**config.mk**
```make
export PLATFORM = ihp-sg13g2
export DESIGN_NAME = uart_tx_frame_flat
export DESIGN_NICKNAME = d
export VERILOG_FILES = /design/src/rtl/uart_pkg.sv /design/src/rtl/uart_tx_frame_if.sv /design/src/rtl/uart_baud_tick.sv /design/src/rtl/uart_tx_frame.sv /design/src/flat_wrapper.sv
export SDC_FILE = /design/constraint.sdc
export NUM_CORES = 1
export LEC_CHECK = 0
export ABC_AREA = 0
export ABC_CLOCK_PERIOD_IN_PS = 1200
export BUFFER_PORTS_ARGS = -buffer_cell sg13g2_buf_2
export CAP_MARGIN = 30
export CORE_ASPECT_RATIO = 1.5
export CORE_UTILIZATION = 24
export CTS_BUF_LIST = sg13g2_buf_2
export CTS_CLUSTER_SIZE = 7
export DETAILED_ROUTE_END_ITERATION = 10
export GPL_ROUTABILITY_DRIVEN = 0
export GPL_TIMING_DRIVEN = 0
export SETUP_SLACK_MARGIN = 0.1
export SYNTH_ARGS = -nofsm -noshare
export SYNTH_HDL_FRONTEND = slang
export SYNTH_SLANG_ARGS = --single-unit
```
**constraint.sdc**
```tcl
create_clock -name Clock -period 1.2 [get_ports Clock]
set_clock_uncertainty 0.2 [all_clocks]
set_input_delay 0.06 -clock Clock [delete_from_list [all_inputs] [get_ports Clock]]
set_output_delay 0.06 -clock Clock [all_outputs]
set_load 0.05 [all_outputs]
```
**src/rtl/uart_pkg.sv**
```systemverilog
// Shared UART definitions: state encodings, default bit timing and parity helpers.
// Used by both the transmit and receive sides.
package uart_pkg;

  typedef enum logic [2:0] {
    IDLE     = 3'b000,
    START_B  = 3'b001,
    DATA_B   = 3'b011,
    PARITY_B = 3'b010,
    STOP_B   = 3'b110
  } state_e;

  // 50 MHz system clock, 9600 baud
  localparam int unsigned BAUD_DIV_DEFAULT = 5208;

  localparam int unsigned PAR_MODE_EVEN = 0;
  localparam int unsigned PAR_MODE_ODD  = 1;

  // Narrower data words are zero-extended by the caller, which leaves the XOR unchanged.
  function automatic logic frame_parity(input logic [7:0] data, input logic odd);
    return (^data) ^ odd;
  endfunction

endpackage

```
**src/rtl/uart_tx_frame_if.sv**
```systemverilog
// Request/serial-line bundle between the debouncer side and the UART transmitter.
interface uart_tx_frame_if #(
  parameter int unsigned DATA_BITS = 8
);
  logic                 Start;
  logic [DATA_BITS-1:0] Data_In;
  logic                 Tx;
  logic                 Busy;
  logic                 Done;

  modport master (output Start, output Data_In, input Tx, input Busy, input Done);
  modport slave  (input Start, input Data_In, output Tx, output Busy, output Done);
endinterface

```
**src/rtl/uart_baud_tick.sv**
```systemverilog
// Free-running bit-period divider; restarted at frame start so bit edges align to the start bit.
module uart_baud_tick #(
  parameter int unsigned BAUD_DIV = 5208
) (
  input  logic Clock,
  input  logic Reset,
  input  logic clear,
  output logic bit_end
);
  localparam int unsigned CNT_W = 16;

  logic [CNT_W-1:0] cnt_q, cnt_d;

  assign bit_end = (cnt_q == CNT_W'(BAUD_DIV - 1));

  always_comb begin
    cnt_d = cnt_q + 1'b1;
    if (clear || bit_end) begin
      cnt_d = '0;
    end
  end

  always_ff @(posedge Clock or posedge Reset) begin
    if (Reset) begin
      cnt_q <= '0;
    end else begin
      cnt_q <= cnt_d;
    end
  end
endmodule

```
**src/rtl/uart_tx_frame.sv**
```systemverilog
// UART transmit serializer: start bit, LSB-first data, optional parity, 1-2 stop bits.
// Tx/Busy/Done all come straight from flops.
module uart_tx_frame
  import uart_pkg::*;
#(
  parameter int unsigned BAUD_DIV   = BAUD_DIV_DEFAULT,
  parameter int unsigned DATA_BITS  = 8,
  parameter int unsigned PARITY_EN  = 1,
  parameter int unsigned PARITY_ODD = PAR_MODE_EVEN,
  parameter int unsigned STOP_BITS  = 1
) (
  input  logic             Clock,
  input  logic             Reset,
  uart_tx_frame_if.slave   bus
);
  state_e               state_q, state_d;
  logic [DATA_BITS-1:0] shift_q, shift_d;
  logic [2:0]           idx_q, idx_d;
  logic                 stop_q, stop_d;
  logic                 parity_q, parity_d;
  logic                 tx_q, tx_d;
  logic                 busy_q, busy_d;
  logic                 done_q, done_d;
  logic                 clear;
  logic                 bit_end;

  uart_baud_tick #(.BAUD_DIV(BAUD_DIV)) u_tick (
    .Clock   (Clock),
    .Reset   (Reset),
    .clear   (clear),
    .bit_end (bit_end)
  );

  always_comb begin
    state_d  = state_q;
    shift_d  = shift_q;
    idx_d    = idx_q;
    stop_d   = stop_q;
    parity_d = parity_q;
    tx_d     = tx_q;
    busy_d   = busy_q;
    done_d   = 1'b0;
    clear    = 1'b0;
    unique case (state_q)
      IDLE: begin
        tx_d   = 1'b1;
        busy_d = 1'b0;
        // The state is already IDLE during the Done cycle; a Start there is still refused.
        if (bus.Start && !done_q) begin
          shift_d  = bus.Data_In;
          parity_d = frame_parity(8'(bus.Data_In), 1'(PARITY_ODD));
          idx_d    = '0;
          stop_d   = 1'b0;
          busy_d   = 1'b1;
          tx_d     = 1'b0;
          clear    = 1'b1;
          state_d  = START_B;
        end
      end
      START_B: begin
        if (bit_end) begin
          tx_d    = shift_q[0];
          state_d = DATA_B;
        end
      end
      DATA_B: begin
        if (bit_end) begin
          shift_d = shift_q >> 1;
          if (idx_q == 3'(DATA_BITS - 1)) begin
            idx_d = '0;
            if (PARITY_EN != 0) begin
              tx_d    = parity_q;
              state_d = PARITY_B;
            end else begin
              tx_d    = 1'b1;
              state_d = STOP_B;
            end
          end else begin
            idx_d = idx_q + 1'b1;
            tx_d  = shift_q[1];
          end
        end
      end
      PARITY_B: begin
        if (bit_end) begin
          tx_d    = 1'b1;
          state_d = STOP_B;
        end
      end
      STOP_B: begin
        tx_d = 1'b1;
        if (bit_end) begin
          if (stop_q == 1'(STOP_BITS - 1)) begin
            stop_d  = 1'b0;
            busy_d  = 1'b0;
            done_d  = 1'b1;
            state_d = IDLE;
          end else begin
            stop_d = 1'b1;
          end
        end
      end
      default: begin
        tx_d    = 1'b1;
        busy_d  = 1'b0;
        state_d = IDLE;
      end
    endcase
  end

  always_ff @(posedge Clock or posedge Reset) begin
    if (Reset) begin
      state_q  <= IDLE;
      shift_q  <= '0;
      idx_q    <= '0;
      stop_q   <= 1'b0;
      parity_q <= 1'b0;
      tx_q     <= 1'b1;
      busy_q   <= 1'b0;
      done_q   <= 1'b0;
    end else begin
      state_q  <= state_d;
      shift_q  <= shift_d;
      idx_q    <= idx_d;
      stop_q   <= stop_d;
      parity_q <= parity_d;
      tx_q     <= tx_d;
      busy_q   <= busy_d;
      done_q   <= done_d;
    end
  end

  assign bus.Tx   = tx_q;
  assign bus.Busy = busy_q;
  assign bus.Done = done_q;
endmodule

```
**src/flat_wrapper.sv**
```systemverilog
// flat-port wrapper written by rule: the top's interface ports become plain ports
module uart_tx_frame_flat import uart_pkg::*;
#(
  parameter int unsigned BAUD_DIV   = BAUD_DIV_DEFAULT,
  parameter int unsigned DATA_BITS  = 8,
  parameter int unsigned PARITY_EN  = 1,
  parameter int unsigned PARITY_ODD = PAR_MODE_EVEN,
  parameter int unsigned STOP_BITS  = 1
)
  (Clock, Reset, bus_Start, bus_Data_In, bus_Tx, bus_Busy, bus_Done);
  uart_tx_frame_if #(.DATA_BITS(DATA_BITS)) bus_i ();
  input  logic Clock;
  input  logic Reset;
  input wire logic [$bits(bus_i.Start)-1:0] bus_Start;
  input wire logic [$bits(bus_i.Data_In)-1:0] bus_Data_In;
  output wire logic [$bits(bus_i.Tx)-1:0] bus_Tx;
  output wire logic [$bits(bus_i.Busy)-1:0] bus_Busy;
  output wire logic [$bits(bus_i.Done)-1:0] bus_Done;
  assign bus_i.Start = bus_Start;
  assign bus_i.Data_In = bus_Data_In;
  assign bus_Tx = bus_i.Tx;
  assign bus_Busy = bus_i.Busy;
  assign bus_Done = bus_i.Done;
  uart_tx_frame #(.BAUD_DIV(BAUD_DIV), .DATA_BITS(DATA_BITS), .PARITY_EN(PARITY_EN), .PARITY_ODD(PARITY_ODD), .STOP_BITS(STOP_BITS)) u_core (.Clock(Clock), .Reset(Reset), .bus(bus_i));
endmodule
```
Word-level counts from Yosys, hierarchy flattened. Cells that the tools add are included.

$add $sub $neg: 2. Multiply operators: 0. Divide/modulo/power cells: 0. $lt $le $gt $ge: 0. Equality and inequality tests: 13. Shift-type cells: 0. Multiplexer cells: 34. Bitwise logic cells: 1. Reductions and logical operators: 14.

Operators with widths (number): two-way mux 3 bit (10); adder 16 x 1 -> 16 bit (second input constant) (1); equality test 16 x 13 -> 1 bit (second input constant) (1); two-way mux 16 bit (1); two-way mux 8 bit (2); case mux 8 bit (2 select lines) (1); two-way mux 1 bit (15); case mux 3 bit (5 select lines) (1); AND reduction 3 bit (4); != test 2 bit (second input constant) (5); XOR reduction 8 bit (1); AND reduction 7 bit (1); equality test 3 x 2 -> 1 bit (second input constant) (2); equality test 3 bit (second input constant) (2); case mux 3 bit (2 select lines) (1); != test 2 x 1 -> 1 bit (second input constant) (2); case mux 1 bit (4 select lines) (1); nonzero test 2 bit (2); adder 3 x 1 -> 3 bit (second input constant) (1); equality test 3 x 1 -> 1 bit (second input constant) (1); zero test 3 bit (1); case mux 1 bit (3 select lines) (1); OR reduction 3 bit (1); case mux 1 bit (2 select lines) (1); other kinds (5) (5).

Flip-flop bits (word level): 35. Latch bits: 0. RAM bits: 0. Memory bits (read-only): 0. Bits of input ports: 11. Output and inout bits: 3. Logic and storage cells: 73. Memories kept: 0.

Depth between registers and ports, before layout. Gate-level depths: netlist of the first run.

Word-level depth: 6. Mapped depth: 7. Gate-level depth less buffers: 5.

By module. Synthesis of the first run repeated with hierarchy kept, for this count alone.

Cell total of the unflattened synthesis: 189. Area, all modules: 3313.1 sq um.

By module, submodules not included: uart_tx_frame (times used 1, cells each 105, area each 1856.1 sq um, seq. area each 881.8 sq um); uart_baud_tick (times used 1, cells each 84, area each 1457.0 sq um, seq. area each 783.8 sq um).

Least setup slack after synthesis of the first run. Ideal clock, no wire load.

Path kind: reg2reg. Start point: register u_core.u_tick.cnt_q[0]. End point: register u_core.u_tick.cnt_q[15]. Setup time: 0.120 ns. Data arrival time: 0.999 ns. Required time: 0.880 ns. Setup slack: -0.119 ns. Stages on the path, launching flop included: 6. Buffers on the path: 0. Clock period less this slack: 1.319 ns. Cells stage by stage: dfrbpq_1 -> nand4_1 -> nor4_2 -> nand4_1 -> xor2_1 -> nor2_2.

Longest elaborated chain between the ends: 3. Elaborated cells between the ends (all ways): 4. Those cells by class: 1 x add/sub; 1 x eq/ne; 1 x mux; 1 x reduce/logical.

Ends and longest elaborated chain: start: declaration (line uart_baud_tick.sv:12) `logic [CNT_W-1:0] cnt_q, cnt_d;`; start signal: assignment (line uart_baud_tick.sv:27) `cnt_q <= cnt_d;`; parallel branches: the longest is 2 deep, another holds adder 16 x 1 -> 16 bit; two-way mux 16 bit * (line uart_baud_tick.sv:18) `if (clear || bit_end) begin`; named net u_core.u_tick.cnt_d[15] (line uart_baud_tick.sv:12).

Mark *: on every way through the listed nets, which the timed path passes. A chain may end at the register's enable or synchronous reset.

Worst setup path in the final report of the first run.
Start point: register u_core.u_tick.cnt_q[4]. End point: register u_core.busy_q (netlist: u_core.bus.Busy).

Longest elaborated chain between the ends: 3.

Ends and longest elaborated chain: equality test 16 x 13 -> 1 bit (line uart_baud_tick.sv:14) `assign bit_end = (cnt_q == CNT_W'(BAUD_DIV - 1));`; != test 2 bit (no source line); AND reduction 3 bit (no source line); end signal: assignment (line uart_tx_frame.sv:128) `busy_q <= busy_d;`; end: declaration (line uart_tx_frame.sv:22) `logic busy_q, busy_d;`.

Every way passes these cells.

==> results summary, run 1 <==
The flow ran to the end, but the final reports show violations. The final reports fail on setup timing. TritonCTS built the clock tree. The via count of the first global-routing pass is between 1.5k and 2k.

The required time of the worst setup path came out at ~1100 ps. Yosys attributes the largest share of cell area to dfrbpq_1 54%, nor2_1 7.0%, xnor2_1 6.6%, a221oi_1 4.2%, xor2_1 4.2%. The area of the core is 12500 um2. The number of violations reported at the end of detailed-routing iteration 0 came out at 86.

The die boundary width is roughly 130 um. The signal arrival time at the worst endpoint came out at approximately 1400 ps. The max-capacitance violation count is 0.

The maximum number of buffers from clock root to sink came out at 2. The average wire length per cell after detail routing is ~22 um. In this run the power density over the cells is between 600 and 700 nW/um2. The commonest cells after synthesis are 34 x dfrbpq_1, 30 x nor2_1, 15 x inv_1. For this configuration, the core starts out at a cell density of 0.247. The count of unresolved DRC violations after routing is 0. The first TritonRoute pass finished after 4 iterations. The count of input and output buffers is 13. After clock tree synthesis, the clock-pin slew on the worst setup and hold paths is roughly 60 ps. The clock tree synthesis step divided the H-tree into 3 levels. The timing-limited maximum frequency is just under 700 MHz. The number of tap cells added at floorplan is 0. The overall routed net length came out at about 6 mm. The cell taking the most area after synthesis is dfrbpq_1. The root buffer cell chosen for the clock tree is buf_2. The average cell area after synthesis is roughly 18 um2. The ratio of cells with drive above 1 in the final layout is 0.355. In the synthesized netlist, the number of instances is around 180. The HPWL after detailed placement is ~3.6 mm. The number of ports placed on the die boundary came out at 14. The part of the cycle the worst path needs came out at 1.21.

The first global-routing pass estimated approximately 9.6 mm of wire. The die covers about 22000 um2. The cell area after technology mapping is ~3100 um2. The number of CTS-inserted buffers is 9. The count of unique library cells instantiated by Yosys came out at 28.

Of all nets on the critical path, the largest fanout is 3. Across all setup checks in the final design, the least slack found is -250 ps. The number of antenna violations at the first check in global routing came out at 0.

Among all cell types in the netlist, the one instantiated most often is dfrbpq_1. The repair_antennas step left the layout with diodes totalling 0. The worst slew margin relative to its limit came out at 0.903. In the final routing, the length of wire on Metal2 measures around 3.3 mm. In the detailed route, the total length drawn on Metal3 is roughly 2.3 mm. The critical path capture point type is a register. For this design the static power due to leakage is ~540 nW. Setup violations remaining at the end of the flow were counted as 30. The remaining global-route overflow is 0.

At the pin with the least slew margin, the transition time is 243 ps. In the routed layout, each cell is associated on average with a via count of slightly below 6. VDD sags by at most around 3.0 mV.

The wire length on Metal4 is approximately 270 um. Compared with the post-synthesis result, the final layout area differs by 38.4%. The commonest register cell after synthesis is dfrbpq_1. The pin count of the biggest net entering global routing is 9. The share of the synthesized area in the top cell type is 0.538. The post-route antenna net violation count came out at 0. The minimum clock period after layout is around 1400 ps.

The count of nets after finishing is 268. The type of the worst min-delay path is input port to register. For the worst-skew pair, the clock arrives at the later sink with an insertion delay of approximately 250 ps. The total power draw came out at 0.00268 W. The max-fanout violation count came out at 0. The overall die height came out at 174 um. The final count of hold timing violations is 0.

The max-slew violation count came out at 0. The via count is roughly 1.5k. The portion of the post-synthesis area used by sequential elements is 0.538. The worst hold-check slack came out at around 40 ps. For this design, the sink count on the clock tree is 34.

The synthesized net count is about 190. The floorplan has 36 rows. The total of flip-flops plus latches after synthesis came out at 34. The global-route usage over all layers came out at 0.0395. By startpoint and endpoint, the worst setup path is classified as register to register. The worst setup path is launched from a register.

The number of warnings issued by yosys came out at 1. Setup repair after global routing could not meet its margin everywhere.
## through the flow
step | instances | worst slack, ps | area (um2) | util | setup TNS (ps)
after floorplan | 175 | -42.9 | 3180 | - | -90.5
after global placement | 188 | -193 | 3300 | 0.263 | -7670
after detailed placement | 198 | -356 | 3370 | 0.269 | -5690
after CTS | 254 | -182 | 4080 | 0.325 | -3260
after global routing | 262 | -323 | 4280 | 0.341 | -6100
final | 262 | -250 | 4280 | 0.341 | -3900
## timing repair
action,CTS,global route
gates resized for setup,40,24
hold buffers,8,0
hold endpoints to repair,11,0
pin swaps,20,28
gates cloned,0,0
setup endpoints to repair,33,31
setup buffers,32,8
## area by class of cell
class / instances / area (um2)
clock inverter: 6 / 32.7
inverter: 15 / 83.5
sequential: 34 / 1690
timing repair buffer: 71 / 864
buffer: 5 / 96.2
multi-input combinational: 121 / 1420
fill: 817 / 8260
clock buffer: 10 / 90.7
## path summary, 6_finish.rpt
path	slack [ps]	depth (start not counted)	start	endpoint
worst max-delay path	-250	9	u_core.u_tick.cnt_q[4]$_DFF_PP0_	u_core.bus.Busy$_DFFE_PP0P_
worst min-delay path	40	6	bus_Start	u_core.state_q[0]$_DFFE_PP0P_
worst max register to register	-250	9	u_core.u_tick.cnt_q[4]$_DFF_PP0_	u_core.bus.Busy$_DFFE_PP0P_
worst min register to register	90	2	u_core.parity_q$_DFFE_PP0P_	u_core.parity_q$_DFFE_PP0P_
max in group asynchronous	430	4	Reset	u_core.bus.Done$_DFF_PP0_
min in group asynchronous	60	3	Reset	u_core.state_q[2]$_DFFE_PP0P_
## power by group
group          internal, W  switching (W)
combinational     0.000229       0.000182
sequential         0.00174      0.0000902
clock             0.000178       0.000265
total              0.00215       0.000538
## sequential cells by signal, summed over array words and instances (netlist names)
| name | cells |
|---|---|
| u_core.u_tick.cnt_q | 16 |
| u_core.shift_q | 8 |
| u_core.idx_q | 3 |
| u_core.state_q | 3 |
| u_core.bus.Busy | 1 |
| u_core.bus.Done | 1 |
| u_core.bus.Tx | 1 |
| u_core.parity_q | 1 |
## routing by layer
layer,vias to the layer above,GRT usage,part of all wire
Metal1,792,-,-
Metal2,674,0.103,0.56
Metal3,47,0.0581,0.40
Metal4,0,0.00165,0.045
Metal5,-,0,0
## cells in the final DEF (no fill, tap or decap), types with 3 or more instances in the layout
cell	n
nor2_2	16
a21o_1	3
xnor2_1	14
dlygate4sd3_1	8
buf_2	33
nor2_1	16
buf_16	3
nand3_1	6
inv_1	20
nand4_1	4
dfrbpq_1	19
a221oi_1	9
buf_1	31
nand2_1	8
dfrbpq_2	15
nand2_2	4
buf_8	11
nor4_2	4
o21ai_1	4
nand3b_1	3
xor2_1	9
## kinds of logic after synthesis
group,count (synthesis),synth area share
and+or+nand+nor,78,0.228
DFF,34,0.538
xor gates and xnor gates,23,0.108
buffers and inverters,20,0.0422
AOI/OAI and AO/OA,18,0.0721
muxes,2,0.0117
## critical path, stage by stage, from the launching register on
cell and delay, ps:
dfrbpq_2 210, and4_1 190, and2_1 110, buf_2 80, buf_2 70, buf_2 70, buf_2 60, and3_2 150
o21ai_1 70, a21o_1 110
Note: power is estimated with default switching activity, not from simulation.
==> run 2: changes to the inputs <==
- CORE_MARGIN: not set -> 20
- SYNTH_HIERARCHICAL: not set -> 1
==> results summary, run 2 <==
The wire length of the first global-routing pass is 10.1 mm (was 9.60 mm). The global-route usage over all layers is 0.0371 (was 0.0395). The kind of launch point of the worst setup path was a register (unchanged). The total placed instance area came to 3560 um2 (was 3370 um2). The largest fanout on the critical path is 8 (was 3). Area contributors post-synth: dfrbpq_1 50%, xnor2_1 7.9%, mux2_1 6.0%, nor2_1 5.3%, o21ai_1 3.0% (was dfrbpq_1 54%, nor2_1 7.0%, xnor2_1 6.6%, a221oi_1 4.2%, xor2_1 4.2%).

The wire length on Metal4 is 243 um (was 267 um). The register containing the most flip-flops in the final layout is u_core/u_tick/cnt_q (was u_core.u_tick.cnt_q). The number of ports placed on the die boundary is 14 (unchanged). The cell area after layout was 4440 um2 (was 4280 um2). Biggest regs: u_core/u_tick/cnt_q (16), u_core/shift_q (8) (was u_core.u_tick.cnt_q (16), u_core.shift_q (8)). The total power draw is 0.00199 W (was 0.00268 W).

The number of standard cells in the layout, taps in and fillers out was 271 (was 262). The final setup TNS is -8900 ps (was -3900 ps). The internal reg-to-reg setup slack is -350 ps (was -250 ps). The minimum clock period after layout is 1550 ps (was 1450 ps). Result of the run: complete, but fails checks (unchanged). The average cell area after synthesis is 17.5 um2 (was 17.7 um2). The total of flip-flops plus latches after synthesis is 34 (unchanged). The half-perimeter wire length after placement is 4.15 mm (was 3.61 mm). The worst hold-check slack was -109 ps (was 40.9 ps). The most common cell in the synthesized netlist was dfrbpq_1 (unchanged). The number of clock sinks seen by CTS was 34 (unchanged). The max-slew violation count is 0 (unchanged). The largest vdd supply drop was 2.27 mV (was 2.96 mV).

The cell area after technology mapping is 3310 um2 (was 3090 um2). The average wire length per cell after detail routing is 23.5 um (was 22.5 um). The CTS H-tree depth is 3 (unchanged).

The max-fanout violation count is 0 (unchanged). The count of unique library cells instantiated by Yosys is 28 (unchanged). Commonest cells after routing, fill and taps aside: 32 x buf_2, 24 x dfrbpq_1, 23 x buf_1, 19 x inv_1, 18 x xnor2_1 (was 33 x buf_2, 31 x buf_1, 20 x inv_1, 19 x dfrbpq_1). The full die area came out at 25000 um2 (was 22200 um2).

The count of unresolved DRC violations after routing is 0 (unchanged). Cells along the critical path: nor4_2, nand4_1, nor2_1, buf_2, nand3_1, a21oi_1, buf_4, buf_16, mux2_1 (was and4_1, and2_1, buf_2, buf_2, buf_2, buf_2, and3_2, o21ai_1, a21o_1). Violations in the final reports: hold timing, setup timing (was setup timing). The number of placed instances, taps included was 216 (was 198).

The worst slew margin relative to its limit was 0.905 (was 0.903). The highest-delay cell along the critical path was dfrbpq_2 (unchanged). Most numerous cell types in the synthesized netlist: 34 x dfrbpq_1, 24 x nor2_1, 18 x xnor2_1 (was 34 x dfrbpq_1, 30 x nor2_1, 15 x inv_1). The ratio of cells with drive above 1 in the final layout was 0.325 (was 0.355). The via count came to 1580 (was 1513).

The minimum setup slack in the final design is -353 ps (was -250 ps). The number of warnings issued by yosys is 5 (was 1). The initial core utilization was 0.248 (was 0.247). The required time of the worst setup path came out at 1140 ps (was 1130 ps). The portion of the post-synthesis area used by sequential elements came to 0.503 (was 0.538). The part of the cycle the worst path needs is 1.29 (was 1.21).

The synthesized instance count is 189 (was 175). The count of nets after finishing is 278 (was 268). The root buffer selected by CTS was buf_2 (unchanged). The overall die height is 184 um (was 174 um). The via count of the first global-routing pass came to 1587 (was 1580). The cell taking the most area after synthesis is dfrbpq_1 (unchanged). RSZ-0062 raised after global routing: true (unchanged). The critical path start-end classification was register to register (unchanged). The signal arrival time at the worst endpoint is 1490 ps (was 1380 ps). The clock-pin slew on the worst setup and hold paths is 60 ps (about the same). The post-route Metal2 wirelength came out at 3.88 mm (was 3.27 mm). The critical path capture point type is a register (unchanged).

The timing-limited maximum frequency came out at 644 MHz (was 690 MHz). The antenna diode count is 0 (unchanged). The number of tap cells added at floorplan is 0 (unchanged).

The flip-flop count of the largest register, all copies and words added is 16 (unchanged). The share of the synthesized area in the top cell type came out at 0.503 (was 0.538). The later-pin clock latency in the skew report came to 260 ps (was 250 ps). The measured slew at the worst slew-check pin came out at 238 ps (was 243 ps). The clock tree from TritonCTS is built (unchanged).

The number of optimization iterations in the first detailed-route pass was 4 (unchanged). The post-route antenna net violation count was 0 (unchanged). The area occupied by multi-input gates came out at 1530 um2 (was 1420 um2). The count of input and output buffers is 13 (unchanged).

The layout-stage area growth over the synthesis result came out at 34.1% (was 38.4%). The power density of the placed cells came out at 447 nW/um2 (was 627 nW/um2). The critical path's largest stage delay came out at 200 ps (was 210 ps).

The final number of setup-violating endpoints is 29 (was 30). The pin count of the biggest net entering global routing is 9 (unchanged). The overall routed net length is 6.37 mm (was 5.88 mm). The length of routed Metal3 wiring was 2.25 mm (was 2.35 mm). The remaining global-route overflow is 0 (unchanged). The final count of hold timing violations is 1 (was 0). The number of violations reported at the end of detailed-routing iteration 0 is 83 (was 86). The synthesized net count came out at 200 (was 186). The most common cell after layout, fill and taps aside is buf_2 (unchanged). The average via count per standard cell came out at 5.83 (was 5.77). The commonest register cell after synthesis is dfrbpq_1 (unchanged).

The number of cell rows came out at 37 (was 36). The number of CTS-inserted buffers is 9 (unchanged). The quantity of hold-fixing buffers added after cts is 9 (was 8). The area taken by flip-flops and latches came out at 1680 um2 (was 1690 um2). The number of antenna violations at the first check in global routing came out at 0 (unchanged). The standby leakage power was 587 nW (was 544 nW). The area of the core came out at 13400 um2 (was 12500 um2). The max-capacitance violation count came out at 0 (unchanged).

The die boundary width is 136 um (was 128 um). The number of filler instances in the final layout was 869 (was 817). The maximum number of buffers from clock root to sink is 2 (unchanged). The type of the worst min-delay path was input port to register (unchanged).
[run 2: cell count changes in the layout (fill, tap and decap cells not counted), sizes merged, moves of 5 or more]
cell    change
a21oi       +5
o21ai       +7
mux2       +11
nor2        -8
xor2        -6
a221oi      -9
[run 2: path summary, 6_finish.rpt]
kind,start,end,depth (start not counted)
min in group asynchronous,Reset,u_core/u_tick/cnt_q[8]$_DFF_PP0_,3
min reg2reg,u_core/bus.Busy$_DFFE_PP0P_,u_core/bus.Busy$_DFFE_PP0P_,2
max in group asynchronous,Reset,u_core/state_q[2]$_DFFE_PP0P_,4
min,bus_Start,u_core/state_q[0]$_DFFE_PP0P_,4
max,u_core/u_tick/cnt_q[13]$_DFF_PP0_,u_core/shift_q[0]$_DFFE_PP0P_,9
max reg2reg,u_core/u_tick/cnt_q[13]$_DFF_PP0_,u_core/shift_q[0]$_DFFE_PP0P_,9
[run 2: stage by stage]
stage           util  hold slack, ps  setup WS [ps]
6_report       0.333            -109           -353
5_1_grt        0.333            -129           -442
4_1_cts        0.323            -115           -352
3_5_place_dp   0.266            55.0           -541
3_3_place_gp   0.259            47.9           -366
2_1_floorplan      -           -41.2           -223
[run 2: cell type report]
| cell class | count | share of cell area |
|---|---|---|
| repair buffers | 67 | 0.199 |
| flip-flops and latches | 34 | 0.379 |
| multi-input cells | 132 | 0.343 |
| clock inverters | 6 | 0.00735 |
| clock buffers | 9 | 0.0184 |
| inverters | 15 | 0.0216 |
| plain buffers | 8 | 0.0314 |
[run 2: cells by family (layout without fill, tap and decap cells)]
group	count (synthesis)	after routing	synth area share
mux	13	13	0.0723
flops	34	34	0.503
compound gates	20	20	0.0564
buf+inv	23	105	0.0668
simple gates	78	78	0.210
xor+xnor	21	21	0.0920
[run 2: repair_timing]
action,CTS,global route
endpoints found under the hold margin,14,1
pin swaps,28,15
resized for setup,55,12
setup buffers,24,7
endpoints found under the setup margin,34,41
gates cloned,0,0
[run 2: layer usage]
metal   GRT usage  vias to the layer above  part of all wire
Metal5          0                        -                 0
Metal4    0.00112                        0             0.038
Metal3     0.0491                       41              0.35
Metal2      0.104                      715              0.61
Metal1          -                      824                 -
[run 2: where the power goes]
| group | switching (W) | internal, W |
|---|---|---|
| clock | 0.000276 | 0.000162 |
| sequential | 0 | 0.00147 |
| combinational | 0.0000377 | 0.0000458 |
| total | 0.000313 | 0.00167 |
[run 2: worst max-delay path, delay by kind of cell, from the launching register on]
kind            cells  cell delay [ps]
simple gates        4              500
buf+inv             3              290
flops               1              200
mux                 1              140
compound gates      1               90
==> run 3: changes to the inputs <==
- ABC_CLOCK_PERIOD_IN_PS: 1200 -> not set
- TNS_END_PERCENT: not set -> 10
==> results summary, run 3 (same netlist as run 2, synthesis figures left out) <==
Result of the run: complete, but fails checks (unchanged). Violations in the final reports: hold timing, setup timing (unchanged). The power density of the placed cells came out at 484 nW/um2 (was 447 nW/um2). The ratio of cells with drive above 1 in the final layout came out at 0.241 (was 0.325). RSZ-0062 raised after global routing: true (unchanged). The clock tree from TritonCTS is built (unchanged). The max-fanout violation count came out at 0 (unchanged). The count of nets after finishing is 267 (was 278). The critical path start-end classification was register to register (unchanged). The largest vdd supply drop is 4.31 mV (was 2.27 mV). Biggest regs: u_core/u_tick/cnt_q (16), u_core/shift_q (8) (unchanged). The cell area after layout is 4130 um2 (was 4440 um2). The final count of hold timing violations came out at 1 (unchanged). The via count of the first global-routing pass came out at 1554 (was 1587). The largest fanout on the critical path came out at 7 (was 8). The overall die height came out at 184 um (unchanged).

The worst slew margin relative to its limit came to 0.891 (was 0.905). The most common cell after layout, fill and taps aside is buf_2 (unchanged). The total power draw was 0.00200 W (was 0.00199 W). The number of filler instances in the final layout is 898 (was 869).

The type of the worst min-delay path is input port to register (unchanged). The kind of launch point of the worst setup path is a register (unchanged). The average via count per standard cell was 5.87 (was 5.83). The root buffer selected by CTS was buf_2 (unchanged). The part of the cycle the worst path needs came to 1.40 (was 1.29). The minimum clock period after layout was 1680 ps (was 1550 ps). The timing-limited maximum frequency came out at 596 MHz (was 644 MHz).

The critical path capture point type is a register (unchanged). The clock-pin slew on the worst setup and hold paths is 60 ps (about the same). The full die area came out at 25000 um2 (unchanged).

The overall routed net length came out at 6.25 mm (was 6.37 mm). The measured slew at the worst slew-check pin is 274 ps (was 238 ps). The initial core utilization came out at 0.248 (unchanged).

The remaining global-route overflow was 0 (unchanged). The via count is 1531 (was 1580). The layout-stage area growth over the synthesis result is 24.8% (was 34.1%). The signal arrival time at the worst endpoint came out at 1620 ps (was 1490 ps). The number of tap cells added at floorplan came out at 0 (unchanged). The antenna diode count was 0 (unchanged).

The utilization after layout came out at 0.309 (was 0.333). The number of clock sinks seen by CTS is 34 (unchanged). The number of CTS-inserted buffers is 9 (unchanged). The area taken by flip-flops and latches is 1680 um2 (about the same).

The number of antenna violations at the first check in global routing is 0 (unchanged). The wire length of the first global-routing pass came out at 9.88 mm (was 10.1 mm). The global-route usage over all layers came out at 0.0372 (was 0.0371). The final setup TNS came out at -11240 ps (was -8900 ps). The post-route antenna net violation count came to 0 (unchanged).

The average wire length per cell after detail routing came out at 23.9 um (was 23.5 um). The max-capacitance violation count came out at 0 (unchanged). The number of violations reported at the end of detailed-routing iteration 0 is 78 (was 83). The count of unresolved DRC violations after routing is 0 (unchanged). The area occupied by multi-input gates came to 1450 um2 (was 1530 um2). The total placed instance area is 3560 um2 (about the same).

The quantity of hold-fixing buffers added after cts is 9 (unchanged). The flip-flop count of the largest register, all copies and words added came to 16 (unchanged). The number of optimization iterations in the first detailed-route pass was 4 (unchanged). The number of cell rows is 37 (unchanged). The worst setup timing slack at the placement stage is -725 ps (was -541 ps).

The minimum setup slack in the final design came out at -479 ps (was -353 ps). The CTS H-tree depth came out at 3 (unchanged). The half-perimeter wire length after placement is 4.35 mm (was 4.15 mm). The required time of the worst setup path came out at 1140 ps (about the same). The die boundary width came out at 136 um (unchanged). The max-slew violation count came to 0 (unchanged). The pin count of the biggest net entering global routing is 9 (unchanged). The number of ports placed on the die boundary is 14 (unchanged). Commonest cells after routing, fill and taps aside: 34 x buf_2, 26 x dfrbpq_1, 23 x nor2_1, 19 x inv_1, 19 x buf_1 (was 32 x buf_2, 24 x dfrbpq_1, 23 x buf_1, 19 x inv_1, 18 x xnor2_1). The area of the core is 13400 um2 (unchanged).

The later-pin clock latency in the skew report is 250 ps (was 260 ps). The count of input and output buffers came out at 13 (unchanged). The final number of setup-violating endpoints was 28 (was 29).

The worst hold-check slack came out at -105 ps (was -109 ps). The maximum number of buffers from clock root to sink is 2 (unchanged). The register containing the most flip-flops in the final layout was u_core/u_tick/cnt_q (unchanged).

The standby leakage power was 598 nW (was 587 nW).
run 3: layer usage:
| layer | global-route usage | vias to the layer above | wire length (um) |
|---|---|---|---|
| Metal3 | 0.0504 | 46 | 2350 |
| Metal2 | 0.104 | 680 | 3650 |
| Metal4 | 0 | 0 | 245 |
| Metal1 | - | 805 | - |
| Metal5 | 0 | - | 0 |
run 3: critical path, cell delays in order, from the launching register on:
cell and delay [ps]:
dfrbpq_2 200, nor4_2 180, nand4_1 180, nor2_1 100, buf_2 110, buf_8 70
buf_1 150, nand3_1 130, and2_1 100, o21ai_1 80, nand2_1 50
run 3: timing repair:
action	in CTS	in global routing
pin swaps	7	1
endpoints found under the setup margin	34	40
setup buffers	16	3
resized for setup	27	9
endpoints found under the hold margin	13	1
run 3: metrics by stage:
step	cells	hold slack (ps)
after floorplan	189	-41.2
after global placement	202	35.3
after detailed placement	217	40.9
after CTS	258	-110
after global routing	261	-105
final	261	-105
run 3: cell type report:
class | instances | share of cell area
clock inverters | 6 | 0.00790
plain buffers | 8 | 0.0338
inverters | 15 | 0.0215
clock buffers | 10 | 0.0219
flip-flops and latches | 34 | 0.406
repair buffers | 56 | 0.158
multi-input cells | 132 | 0.350
run 3: worst paths after layout:
kind | startpoint | endpoint | slack, ps | cells after the start
setup / recovery | u_core/u_tick/cnt_q[13]$_DFF_PP0_ | u_core/idx_q[1]$_DFFE_PP0P_ | -480 | 10
hold / removal | bus_Start | u_core/state_q[0]$_DFFE_PP0P_ | -110 | 4
setup reg to reg | u_core/u_tick/cnt_q[13]$_DFF_PP0_ | u_core/idx_q[1]$_DFFE_PP0P_ | -480 | 10
hold reg to reg | u_core/bus.Busy$_DFFE_PP0P_ | u_core/bus.Busy$_DFFE_PP0P_ | 110 | 2
max in group asynchronous | Reset | u_core/bus.Done$_DFF_PP0_ | 140 | 5
min in group asynchronous | Reset | u_core/u_tick/cnt_q[8]$_DFF_PP0_ | 250 | 3
run 3: where the power goes:
group	total [W]	switching, W	internal (W)
Clock	0.000452	0.000274	0.000178
Combinational	0.0000848	0.0000390	0.0000458
Sequential	0.00146	0	0.00146
Total	0.00200	0.000313	0.00169
